--- src/rtl/si5340_pkg.sv ---
// Shared types and constants for the Si5340 register-access sequencer.
package si5340_pkg;

  typedef enum logic [3:0] {
    IDLE   = 4'd0,
    PG_DEV = 4'd1,
    PG_REG = 4'd2,
    PG_VAL = 4'd3,
    W_DEV  = 4'd4,
    W_REG  = 4'd5,
    W_DATA = 4'd6,
    R_DEV  = 4'd7,
    R_DATA = 4'd8,
    ABORT  = 4'd9,
    RESP   = 4'd10
  } state_e;

  localparam logic [6:0] DEF_DEV_ADDR = 7'h74;
  localparam logic [7:0] PAGE_REG     = 8'h01;

  typedef struct packed {
    logic        we;
    logic [15:0] addr;
    logic [7:0]  wdata;
  } req_t;

endpackage

--- src/rtl/si5340_reg_access.sv ---
// Turns single Si5340 register read/write requests into I2C byte-controller
// commands, writing the page register only when the target page changes.
//
// state  | meaning
// IDLE   | ready for a request
// PG_DEV | start + device address (write) for page select
// PG_REG | page register offset
// PG_VAL | page value + stop, updates page cache
// W_DEV  | start + device address (write)
// W_REG  | register offset
// W_DATA | write data + stop
// R_DEV  | repeated start + device address (read)
// R_DATA | read byte with master NACK + stop
// ABORT  | stop after slave NACK
// RESP   | one-cycle response pulse
module si5340_reg_access
  import si5340_pkg::state_e, si5340_pkg::req_t,
         si5340_pkg::IDLE, si5340_pkg::PG_DEV, si5340_pkg::PG_REG,
         si5340_pkg::PG_VAL, si5340_pkg::W_DEV, si5340_pkg::W_REG,
         si5340_pkg::W_DATA, si5340_pkg::R_DEV, si5340_pkg::R_DATA,
         si5340_pkg::ABORT, si5340_pkg::RESP;
#(
  parameter logic [6:0] DEV_ADDR   = si5340_pkg::DEF_DEV_ADDR,
  parameter logic [7:0] PAGE_REG   = si5340_pkg::PAGE_REG,
  parameter int         DATA_WIDTH = 8
) (
  input  logic                  clk_i,
  input  logic                  arstn_i,
  input  logic                  req_valid_i,
  output logic                  req_ready_o,
  input  logic                  req_we_i,
  input  logic [15:0]           req_addr_i,
  input  logic [DATA_WIDTH-1:0] req_wdata_i,
  output logic                  rsp_valid_o,
  output logic [DATA_WIDTH-1:0] rsp_rdata_o,
  output logic                  rsp_err_o,
  output logic                  busy_o,
  output logic                  start_o,
  output logic                  stop_o,
  output logic                  read_o,
  output logic                  write_o,
  output logic                  ack_in_o,
  output logic [DATA_WIDTH-1:0] din_o,
  input  logic [DATA_WIDTH-1:0] dout_i,
  input  logic                  cmd_ack_i,
  input  logic                  rx_ack_i
);

  state_e                  state_q, state_d;
  req_t                    req_q;
  logic [7:0]              page_q;
  logic                    page_vld_q;
  logic [DATA_WIDTH-1:0]   rdata_q;
  logic                    err_q;
  logic                    wr_state;
  logic                    nack;
  logic                    page_hit;

  assign wr_state = state_q inside {PG_DEV, PG_REG, PG_VAL, W_DEV, W_REG, W_DATA, R_DEV};
  assign nack     = cmd_ack_i & rx_ack_i & wr_state;
  assign page_hit = page_vld_q && (req_addr_i[15:8] == page_q);

  always_ff @(posedge clk_i or negedge arstn_i) begin
    if (!arstn_i) begin
      state_q    <= IDLE;
      req_q      <= '0;
      page_q     <= '0;
      page_vld_q <= 1'b0;
      rdata_q    <= '0;
      err_q      <= 1'b0;
    end else begin
      state_q <= state_d;
      if (state_q == IDLE && req_valid_i) begin
        req_q <= '{we: req_we_i, addr: req_addr_i, wdata: req_wdata_i};
        err_q <= 1'b0;
      end
      if (nack) begin
        page_vld_q <= 1'b0;
        err_q      <= 1'b1;
      end else if (cmd_ack_i && state_q == PG_VAL) begin
        page_q     <= req_q.addr[15:8];
        page_vld_q <= 1'b1;
      end
      if (cmd_ack_i && state_q == R_DATA) rdata_q <= dout_i;
    end
  end

  always_comb begin
    state_d = state_q;
    case (state_q)
      IDLE:    if (req_valid_i) state_d = page_hit ? W_DEV : PG_DEV;
      PG_DEV:  if (cmd_ack_i) state_d = PG_REG;
      PG_REG:  if (cmd_ack_i) state_d = PG_VAL;
      PG_VAL:  if (cmd_ack_i) state_d = W_DEV;
      W_DEV:   if (cmd_ack_i) state_d = W_REG;
      W_REG:   if (cmd_ack_i) state_d = req_q.we ? W_DATA : R_DEV;
      W_DATA:  if (cmd_ack_i) state_d = RESP;
      R_DEV:   if (cmd_ack_i) state_d = R_DATA;
      R_DATA:  if (cmd_ack_i) state_d = RESP;
      ABORT:   if (cmd_ack_i) state_d = RESP;
      RESP:    state_d = IDLE;
      default: state_d = IDLE;
    endcase
    // a slave NACK on any written byte overrides the normal successor
    if (nack) state_d = ABORT;
  end

  always_comb begin
    start_o  = 1'b0;
    stop_o   = 1'b0;
    read_o   = 1'b0;
    write_o  = 1'b0;
    ack_in_o = 1'b0;
    din_o    = '0;
    case (state_q)
      PG_DEV: begin start_o = 1'b1; write_o = 1'b1; din_o = {DEV_ADDR, 1'b0}; end
      PG_REG: begin write_o = 1'b1; din_o = PAGE_REG; end
      PG_VAL: begin write_o = 1'b1; stop_o = 1'b1; din_o = req_q.addr[15:8]; end
      W_DEV:  begin start_o = 1'b1; write_o = 1'b1; din_o = {DEV_ADDR, 1'b0}; end
      W_REG:  begin write_o = 1'b1; din_o = req_q.addr[7:0]; end
      W_DATA: begin write_o = 1'b1; stop_o = 1'b1; din_o = req_q.wdata; end
      R_DEV:  begin start_o = 1'b1; write_o = 1'b1; din_o = {DEV_ADDR, 1'b1}; end
      R_DATA: begin read_o = 1'b1; stop_o = 1'b1; ack_in_o = 1'b1; end
      ABORT:  stop_o = 1'b1;
      default: ;
    endcase
  end

  assign req_ready_o = (state_q == IDLE);
  assign busy_o      = (state_q != IDLE);
  assign rsp_valid_o = (state_q == RESP);
  assign rsp_err_o   = (state_q == RESP) & err_q;
  assign rsp_rdata_o = rdata_q;

endmodule

--- config.mk ---
export PLATFORM = ihp-sg13g2
export DESIGN_NAME = si5340_reg_access
export DESIGN_NICKNAME = d
export VERILOG_FILES = /design/src/rtl/si5340_pkg.sv /design/src/rtl/si5340_reg_access.sv
export SDC_FILE = /design/constraint.sdc
export NUM_CORES = 1
export LEC_CHECK = 0
export BUFFER_PORTS_ARGS = -buffer_cell sg13g2_buf_2
export CAP_MARGIN = 25
export CELL_PAD_IN_SITES_DETAIL_PLACEMENT = 0
export CELL_PAD_IN_SITES_GLOBAL_PLACEMENT = 1
export CORE_MARGIN = 25
export CORE_UTILIZATION = 47
export DETAILED_ROUTE_END_ITERATION = 8
export HOLD_SLACK_MARGIN = 0.06
export PLACE_DENSITY_LB_ADDON = 0.3
export SETUP_SLACK_MARGIN = 0.15
export SLEW_MARGIN = 20
export SYNTH_ARGS = -nofsm -noshare
export SYNTH_HDL_FRONTEND = slang
export SYNTH_SLANG_ARGS = --single-unit
--- constraint.sdc ---
create_clock -name clk_i -period 2.6 [get_ports clk_i]
set_input_delay 0.26 -clock clk_i [delete_from_list [all_inputs] [get_ports clk_i]]
set_output_delay 0.26 -clock clk_i [all_outputs]
set_load 0.1 [all_outputs]
; ---- After elaboration in Yosys (flattened, before gate mapping)
; Cells that the tools add are included.
[totals]
in_bits = 38
wordCells = 68
ff_bits = 47
[classes]
bitwise = 4
n_reduce_logical = 16
n_mux = 21
n_eq_ne = 19
[ops]
columns = cell, n
row1 = $pmux 8 s6, 1
row2 = $mux 4, 9
row3 = $pmux 4 s8, 1
row4 = $ne 3x3->1 const B, 6
row5 = $eq 4x3->1 const B, 4
row6 = $eq 4x4->1 const B, 3
row7 = $mux 1, 9
row8 = $eq 4x2->1 const B, 2
row9 = $eq 8x8->1, 1
row10 = $reduce_and 8->1, 1
row11 = $reduce_bool 7->1, 1
row12 = $reduce_or 7->1, 1
row13 = $reduce_or 3->1, 2
row14 = $eq 4x1->1 const B, 1
row15 = $logic_and 1x1->1, 4
row16 = $logic_not 4->1, 1
row17 = $reduce_bool 2->1, 2
row18 = $reduce_bool 4->1, 1
row19 = $reduce_or 4->1, 1
row20 = $and 1x1->1, 3
row21 = $mux 3, 1
row22 = $ne 3x1->1 const B, 1
row23 = $ne 3x2->1 const B, 1
row24 = $reduce_and 2->1, 1
row25 = 2 further kinds, 2

; ---- Longest topological paths before layout
; Gate-level depths: netlist (run 1).
[logic_depth]
ltp_word = 6
ltp_mapped = 7

; ---- Worst setup path after synthesis (run 1)
; Ideal clock, no wire load.
[synth_timing]
kind = reg2out
from = register state_q[1]
to = output rsp_err_o
slack_ns = 0.334
required_ns = 2.340
path_buffers = 1
arrival_time_ns = 2.006
path_stages_with_launch = 5
path_cell_list = dfrbpq_1 -> buf_1 -> nand2b_1 -> nor3_1 -> and2_1
[synth_via]
elab_chain_cells = 2
[synth_rtl]
columns = item, line_no
row1 = "start, declared", si5340_reg_access.sv:49  ; state_e state_q, state_d;
row2 = "start signal, assigned", si5340_reg_access.sv:72  ; state_q <= state_d;
row3 = $eq 4x4->1, --
row4 = named net rsp_valid_o, si5340_reg_access.sv:34  ; output logic rsp_valid_o,
row5 = $and 1x1->1, si5340_reg_access.sv:132  ; assign rsp_err_o = (state_q == RESP) & err_q;
row6 = "end, declared", si5340_reg_access.sv:36  ; output logic rsp_err_o,
; The timed path passes the listed nets, and every way through them passes these cells.

; ---- Worst setup path in the final report (run 1)
[layout_timing]
from = register state_q[1]
to = output din_o[6]
[layout_via]
elab_chain_cells = 3
elab_cells_between_ends = 9
classes_between = 7 x eq/ne / 1 x mux / 1 x reduce/logical
[layout_rtl]
columns = item, line_no
row1 = $eq 4x1->1 or $eq 4x3->1 (tied branches), si5340_reg_access.sv:115  ; case (state_q)
row2 = $reduce_or 2->1 (no source line), --
row3 = $pmux 8 s6 *, si5340_reg_access.sv:115
row4 = "end, declared", si5340_reg_access.sv:43  ; output logic [DATA_WIDTH-1:0] din_o,
; Mark *: on every way between the ends. The rest lies on a longest branch, timed or not.

==> impl_metrics.json, run 1 <==
{
  "cts_setup_buffers": 0,
  "syn-mean-instance-area_sq_um": 20.8,
  "grt_max_degree": 9,
  "dpl_worst_slack_ns": 1.03,
  "dp_hpwl_microns": 6650,
  "initial_core_util": 0.490,
  "via_per_inst": 5.95,
  "synth_warnings": 1,
  "slew_viol_final": 0,
  "tns_ns": 0,
  "cts-root-buf": "buf_4",
  "synth.net_count": 238,
  "antenna_found_initial": 0,
  "routedWlPerCell_microns": 30.0,
  "rsz0062_at_grt": "no",
  "cap_violations": 0,
  "synth_top_area_cell": "dfrbpq_1",
  "die_area_sq_um": 20800,
  "p_leak_nw": 256,
  "grt_pass1_vias": 1844,
  "overflow": 0,
  "grt_pass1_wl_microns": 12700,
  "power-per-cell-area_nw_per_um2": 737,
  "yosysSeqAreaShare": 0.553,
  "layout_common_cells": "buf_2, dfrbpq_1, mux2_1, nand2_1, buf_1",
  "ir_drop_mv": 11.7,
  "synthTopCellsByArea": "dfrbpq_1, mux2_1, nand2_1",
  "drc": 0,
  "synth_top_flop_cell": "dfrbpq_1",
  "fin_nets": 315,
  "fp-row-count": 24,
  "clkTransAtPathRegs_ns": 0.05,
  "yosysTopAreaCellShare": 0.553,
  "critPathMaxFanout": 8,
  "holdCritPathClass": "in -> reg",
  "die_y_microns": 144,
  "required_ns": 2.34,
  "cts_resized": 0,
  "clockBufferDepth": 2,
  "seq_area_sq_um": 2300,
  "final_common_cell": "buf_2",
  "clock_sinks": 47,
  "drv_fanout": 0,
  "gp_congestion": 0.517,
  "clock_skew_ns": 0.00727,
  "fin_ws_ns": 0.813,
  "ys_ff_latch": 47,
  "worstPathArrival_ns": 1.53,
  "post-route-util": 0.568,
  "clk_latency_ns": 0.24,
  "finalCriticalPeriod_ns": 1.79,
  "hold_viol_final": 0,
  "yosysUniqueCellTypes": 30,
  "min_period_over_period": 0.687,
  "finalPower_mw": 3.55,
  "ios": 63,
  "slew_headroom": 0.820,
  "hold_buffers": 0,
  "tritoncts": "done",
  "setup_violations": 0,
  "taps": 0,
  "setup.worst_path.end_class": "output pin",
  "diodes": 0,
  "multi_input_area_sq_um": 1680,
  "postSynthCellCount": 200,
  "drtAntennaViolNets": 0,
  "worst-setup-path-type": "reg -> out",
  "status": "complete, no violations",
  "startpoint_type": "register",
  "vias": 1642,
  "whs_ns": 0.211,
  "cts_buffers": 9,
  "die_x_microns": 144,
  "worst_pin_slew_ns": 0.451,
  "area_growth_pct": 15.9,
  "fmax_ghz": 0.560,
  "fillers": 459,
  "grt_use_total": 0.0555,
  "port_buffers": 62,
  "first_pass_iters": 4,
  "h-tree-depth": 3,
  "coreArea_sq_um": 8490,
  "syn-cell-area_sq_um": 4160,
  "routed_wl_microns": 8280,
  "drt_iter0_drc": 84,
  "layout-drive-gt1-share": 0.272
}
## report_power, final
part | total (mW) | switching [mW] | internal (mW)
clock network | 0.286 | 0.157 | 0.128
registers | 1.63 | 0.157 | 1.47
logic | 1.64 | 1.13 | 0.515
total | 3.55 | 1.44 | 2.11
## kinds of logic after synthesis
family | share of synthesized area
flops | 0.553
buf+inv | 0.0427
simple gates | 0.124
xor+xnor | 0.0279
compound gates | 0.0692
mux | 0.183
## sequential cells by signal, indices dropped and copies added (netlist names)
signal and count:
page_q 8, rsp_rdata_o 8, req_q 25, state_q 4, page_vld_q 1, err_q 1
## worst max-delay path: stages (launching register included)
cell and delay [ns]:
dfrbpq_1 0.24, buf_1 0.18, nand2b_1 0.18, nor2_1 0.28, a22oi_1 0.12, nand3_1 0.07, buf_2 0.22
## layer usage
metal	up-vias	GRT usage	routed length, microns
Metal1	889	-	-
Metal2	742	0.135	4220
Metal3	11	0.0917	3970
Metal4	0	0	86
Metal5	-	0	0
## area by class of cell
type | count | share of cell area
multi-input combinational | 136 | 0.349
inverter | 6 | 0.00677
clock buffer | 9 | 0.0271
clock inverter | 1 | 0.00113
sequential | 47 | 0.477
timing repair buffer | 77 | 0.139
## through the flow
stage	std cells	instance area, sq um
finish	276	4820
global route	276	4820
CTS	276	4820
detailed placement	266	4690
global placement	266	4690
floorplan	200	4160
## worst paths after layout
path | from | endpoint | slack [ns] | depth (start not counted)
worst max-delay path | state_q[1]$_DFFE_PN0P_ | din_o[6] | 0.81 | 6
worst min-delay path | req_wdata_i[5] | req_q[5]$_DFFE_PN0P_ | 0.21 | 2
worst max register to register | state_q[2]$_DFFE_PN0P_ | req_q[1]$_DFFE_PN0P_ | 1.00 | 5
worst min register to register | page_vld_q$_DFFE_PN0P_ | page_vld_q$_DFFE_PN0P_ | 0.30 | 2
max in group asynchronous | arstn_i | rsp_rdata_o[0]$_DFFE_PN0P_ | 1.65 | 4
min in group asynchronous | arstn_i | req_q[23]$_DFFE_PN0P_ | 0.41 | 2
## cells in the mapped netlist, drive strengths merged, types with 2 or more instances
library cell and number:
dfrbpq 47, mux2 42, nand2 17, buf 11, o21ai 10, a22oi 8, nor2 8, nand2b 7
xor2 7, a21oi 6, inv 6, nor3 6, nand3 5, a21o 4, nor2b 4, and2 3
nor4 2
(Power assumes the default switching activity.)
==> run 2, diff against run 1 <==
CORE_UTILIZATION = 43   (was 47)
clock period = 1.8 ns   (was 2.6 ns; I/O delays follow)
==> run 2 against run 1 <==
- die area is 6.0% higher
- clock power is 37% higher
- global-route usage is 0.41 points lower
- via count is 1.2% higher
- wire length is 3.0% lower
- sequential power is 44% higher
- critical path depth is 1 lower
- register-to-register slack worse by 0.61 ns
- hold slack worse by 0.069 ns
- cell count is 1.4% higher
- cell area is 2.2% higher
- critical path type unchanged
- critical endpoint is now din_o[3]
- largest cell class unchanged
- highest routed layer unchanged
==> impl_metrics.json, run 2 (same netlist as run 1, synthesis figures left out) <==
{
  "gp_congestion": 0.539,
  "final_area_sq_um": 4930,
  "port_buffers": 62,
  "slew_headroom": 0.818,
  "setup_violations": 0,
  "ir_drop_mv": 11.8,
  "top_register": "req_q",
  "required_ns": 1.62,
  "setup.worst_path.end_class": "output pin",
  "placed_area_sq_um": 4730,
  "drt_iter0_drc": 89,
  "rsz0062_at_grt": "no",
  "worstPathArrival_ns": 1.36,
  "crit_path_top_delay_cell": "dfrbpq_1",
  "h-tree-depth": 3,
  "crit_cells": 5,
  "diodes": 0,
  "final_common_cell": "buf_2",
  "fin_nets": 319,
  "tritoncts": "done",
  "slew_viol_final": 0,
  "area_growth_pct": 18.5,
  "layout-drive-gt1-share": 0.296,
  "grt_pass1_wl_microns": 12300,
  "fmax_ghz": 0.651,
  "critPathCapture": "din_o[3]",
  "layout_common_cells": "buf_2, dfrbpq_1, mux2_1, buf_4, nand2_1",
  "hold_start": "req_wdata_i[2]",
  "tns_ns": 0,
  "grt_max_degree": 9,
  "drc": 0,
  "cts_buffers": 9,
  "hold_viol_final": 0,
  "grt_use_total": 0.0514,
  "die_x_microns": 148,
  "path_delay_family": "buffers and inverters",
  "crit_path_start": "state_q[0]$_DFFE_PN0P_",
  "critPathMaxFanout": 8,
  "taps": 0,
  "initial_core_util": 0.450,
  "min_period_over_period": 0.853,
  "first_pass_iters": 5,
  "coreArea_sq_um": 9250,
  "crit_path_max_incr_delay_ns": 0.27,
  "vias": 1661,
  "cts-root-buf": "buf_4",
  "whs_ns": 0.142,
  "holdCritPathClass": "in -> reg",
  "fillers": 515,
  "clockBufferDepth": 2,
  "clock_sinks": 47,
  "path_buf_inv": 2,
  "fp-row-count": 25,
  "multi_input_area_sq_um": 1710,
  "startpoint_type": "register",
  "r2r-end": "page_q[6]$_DFFE_PN0P_",
  "largest_reg_flops": 25,
  "rrSetupSlack_ns": 0.39,
  "worst_pin_slew_ns": 0.457,
  "p_leak_nw": 300,
  "dp_hpwl_microns": 6420,
  "drtAntennaViolNets": 0,
  "finalCriticalPeriod_ns": 1.54,
  "clk_latency_ns": 0.22,
  "ios": 63,
  "seq_area_sq_um": 2300,
  "crit_chain": "buf_1 -> nand2b_1 -> nor2_2 -> a21o_1 -> buf_2",
  "via_per_inst": 5.93,
  "overflow": 0,
  "cap_violations": 0,
  "clock_skew_ns": 0.00418,
  "power-per-cell-area_nw_per_um2": 1060,
  "die_area_sq_um": 22000,
  "die_y_microns": 148,
  "rr_worst_depth": 5,
  "antenna_found_initial": 0,
  "routed_wl_microns": 8030,
  "routedWlPerCell_microns": 28.7,
  "grt_pass1_vias": 1848,
  "worst-setup-path-type": "reg -> out",
  "clkTransAtPathRegs_ns": 0.05,
  "status": "complete, no violations",
  "rr_startpoint": "state_q[0]$_DFFE_PN0P_",
  "drv_fanout": 0
}
-- run 2: cell types whose count changed in the layout (fill, tap and decap cells not counted) --
cell | previous run | this run
buf_1 | 15 | 16
buf_2 | 62 | 56
buf_4 | 9 | 18
nand2b_1 | 7 | 6
nand2b_2 | 0 | 1
nor2_1 | 7 | 4
nor2_2 | 1 | 4
nor3_1 | 5 | 4
nor3_2 | 1 | 2
-- run 2: per-layer routing --
layer | vias up | GRT usage | part of all wire | wire length [microns]
Metal1 | 893 | - | - | -
Metal5 | - | 0 | 0 | 0
Metal4 | 0 | 0 | 0.0096 | 77
Metal2 | 750 | 0.120 | 0.49 | 3970
Metal3 | 18 | 0.0893 | 0.50 | 3980
-- run 2: what timing repair did --
item                                    4_1_cts  5_1_grt
setup buffers                                 0        0
gates resized for setup                       2       12
endpoints found under the setup margin        7       10
hold buffers                                  0        0
-- run 2: worst min-delay path by stage --
| stage | endpoint | slack, ns | cells after the start |
|---|---|---|---|
| floorplan | page_vld_q$_DFFE_PN0P_ | 0.26 | 2 |
| global placement | page_vld_q$_DFFE_PN0P_ | 0.28 | 2 |
| detailed placement | page_vld_q$_DFFE_PN0P_ | 0.28 | 2 |
| CTS | req_q[4]$_DFFE_PN0P_ | 0.13 | 2 |
| global route | req_q[8]$_DFFE_PN0P_ | 0.12 | 2 |
| finish | req_q[2]$_DFFE_PN0P_ | 0.14 | 2 |
-- run 2: report_power, final --
group	switching [mW]	internal, mW	total (mW)
Sequential	0.217	2.13	2.34
Combinational	1.65	0.822	2.47
Clock	0.206	0.185	0.392
-- run 2: layout make-up --
class / count / area share
clock inverter: 1 / 0.00110
inverter: 6 / 0.00662
sequential: 47 / 0.467
clock buffer: 9 / 0.0265
timing repair buffer: 81 / 0.153
multi-input combinational: 136 / 0.346
-- run 2: through the flow --
| step | power, mW | std cells | setup WS, ns | util |
|---|---|---|---|---|
| after floorplan | 4.29 | 200 | 0.115 | - |
| after global placement | 4.75 | 270 | 0.372 | 0.511 |
| after detailed placement | 4.76 | 270 | 0.375 | 0.511 |
| after CTS | 5.17 | 280 | 0.170 | 0.527 |
| after global routing | 5.47 | 280 | 0.134 | 0.533 |
| final | 5.20 | 280 | 0.265 | 0.533 |
==> run 3, diff against run 2 <==
RECOVER_POWER = 50   (was default)
==> run 3 against run 2 <==
- clock skew barely moved
- combinational power barely moved
- global-route usage is the same
- largest cell class unchanged
- largest power group unchanged
==> impl_metrics.json, run 3 (same netlist as run 1, synthesis figures left out) <==
{
  "status": "complete, no violations",
  "grt_pass1_wl_microns": 12300,
  "antenna_found_initial": 0,
  "worst_pin_slew_ns": 0.457,
  "power-per-cell-area_nw_per_um2": 1050,
  "layout-drive-gt1-share": 0.257,
  "ios": 63,
  "cap_violations": 0,
  "hold_viol_final": 0,
  "rr_worst_depth": 5,
  "post-route-util": 0.531,
  "p_leak_nw": 299,
  "cts_buffers": 9,
  "layout_common_cells": "dfrbpq_1, buf_2, mux2_1, buf_1, buf_4",
  "tritoncts": "done",
  "final_area_sq_um": 4910,
  "rrSetupSlack_ns": 0.29,
  "drv_fanout": 0,
  "hold_start": "req_we_i",
  "placed_area_sq_um": 4730,
  "area_growth_pct": 18.0,
  "whs_endpoint": "req_q[24]$_DFFE_PN0P_",
  "cts_setup_buffers": 0,
  "tns_ns": 0,
  "die_y_microns": 148,
  "die_area_sq_um": 22000,
  "startpoint_type": "register",
  "worst-setup-path-type": "reg -> out",
  "whs_ns": 0.141,
  "drtAntennaViolNets": 0,
  "h-tree-depth": 3,
  "vias": 1656,
  "clock_sinks": 47,
  "fmax_ghz": 0.646,
  "drt_iter0_drc": 89,
  "ir_drop_mv": 11.8,
  "top_register": "req_q",
  "coreArea_sq_um": 9250,
  "rsz0062_at_grt": "no",
  "fillers": 524,
  "routed_wl_microns": 7980,
  "cts-root-buf": "buf_4",
  "final_common_cell": "dfrbpq_1",
  "largest_reg_flops": 25,
  "initial_core_util": 0.450,
  "via_per_inst": 5.91,
  "min_period_over_period": 0.860,
  "setup.worst_path.end_class": "output pin",
  "routedWlPerCell_microns": 28.5,
  "crit_path_max_incr_delay_ns": 0.27,
  "clock_skew_ns": 0.00408,
  "finalCriticalPeriod_ns": 1.55,
  "finalPower_mw": 5.18,
  "hold_depth": 2,
  "overflow": 0,
  "grt_pass1_vias": 1848,
  "crit_chain": "buf_1 -> nand2_1 -> nor3_2 -> buf_1 -> nand2_1 -> nand3_1 -> buf_4",
  "setup_violations": 0,
  "clk_latency_ns": 0.22,
  "critPathMaxFanout": 8,
  "rr_startpoint": "state_q[1]$_DFFE_PN0P_",
  "clkTransAtPathRegs_ns": 0.04,
  "die_x_microns": 148,
  "worstPathArrival_ns": 1.37,
  "grt_max_degree": 9,
  "path_buf_inv": 3,
  "required_ns": 1.62,
  "path_delay_family": "buffers and inverters",
  "hold_buffers": 0,
  "drc": 0,
  "r2r-end": "page_q[6]$_DFFE_PN0P_",
  "holdCritPathClass": "in -> reg",
  "slew_viol_final": 0,
  "fin_nets": 319,
  "grt_use_total": 0.0514,
  "dp_hpwl_microns": 6420,
  "taps": 0,
  "slew_headroom": 0.818,
  "gp_congestion": 0.539,
  "port_buffers": 62,
  "fp-row-count": 25,
  "clockBufferDepth": 2,
  "diodes": 0,
  "crit_path_top_delay_cell": "dfrbpq_1",
  "first_pass_iters": 4
}
==> run 3: where the power goes <==
part | switching, mW | internal [mW] | total, mW
clock network | 0.208 | 0.185 | 0.393
logic | 1.65 | 0.799 | 2.45
registers | 0.214 | 2.13 | 2.34
==> run 3: worst max path at each step <==
stage                                      start        end  slack [ns]  cells past startpoint
after floorplan           state_q[1]$_DFFE_PN0P_  rsp_err_o        0.12                      4
after global placement    state_q[0]$_DFFE_PN0P_   din_o[7]        0.37                      6
after detailed placement  state_q[1]$_DFFE_PN0P_   din_o[5]        0.38                      6
after CTS                 state_q[1]$_DFFE_PN0P_   din_o[7]        0.17                      7
after global routing      state_q[0]$_DFFE_PN0P_   din_o[4]         0.1                      7
final                     state_q[0]$_DFFE_PN0P_   din_o[5]        0.25                      7
==> run 3: routing by layer <==
| layer | share of wire | wire, microns | global-route usage | vias to the layer above |
|---|---|---|---|---|
| Metal1 | - | - | - | 893 |
| Metal2 | 0.49 | 3920 | 0.120 | 747 |
| Metal3 | 0.50 | 3990 | 0.0893 | 16 |
| Metal4 | 0.0095 | 76 | 0 | 0 |
| Metal5 | 0 | 0 | 0 | - |
==> run 3: cell type report <==
class	count	area [sq um]	share of cell area
multi-input cells	136	1700	0.347
clock inverters	1	5.44	0.00111
clock buffers	9	131	0.0266
flip-flops and latches	47	2300	0.469
repair buffers	81	737	0.150
inverters	6	32.7	0.00665
==> run 3: what timing repair did <==
action	CTS	global route
resized for setup	2	12
pin swaps	0	0
setup endpoints to repair	7	10
==> run 3: through the flow <==
step / worst slack, ns / std cells
final: 0.252 / 280
after global routing: 0.0966 / 280
after CTS: 0.170 / 280
after detailed placement: 0.375 / 270
after global placement: 0.372 / 270
after floorplan: 0.115 / 200
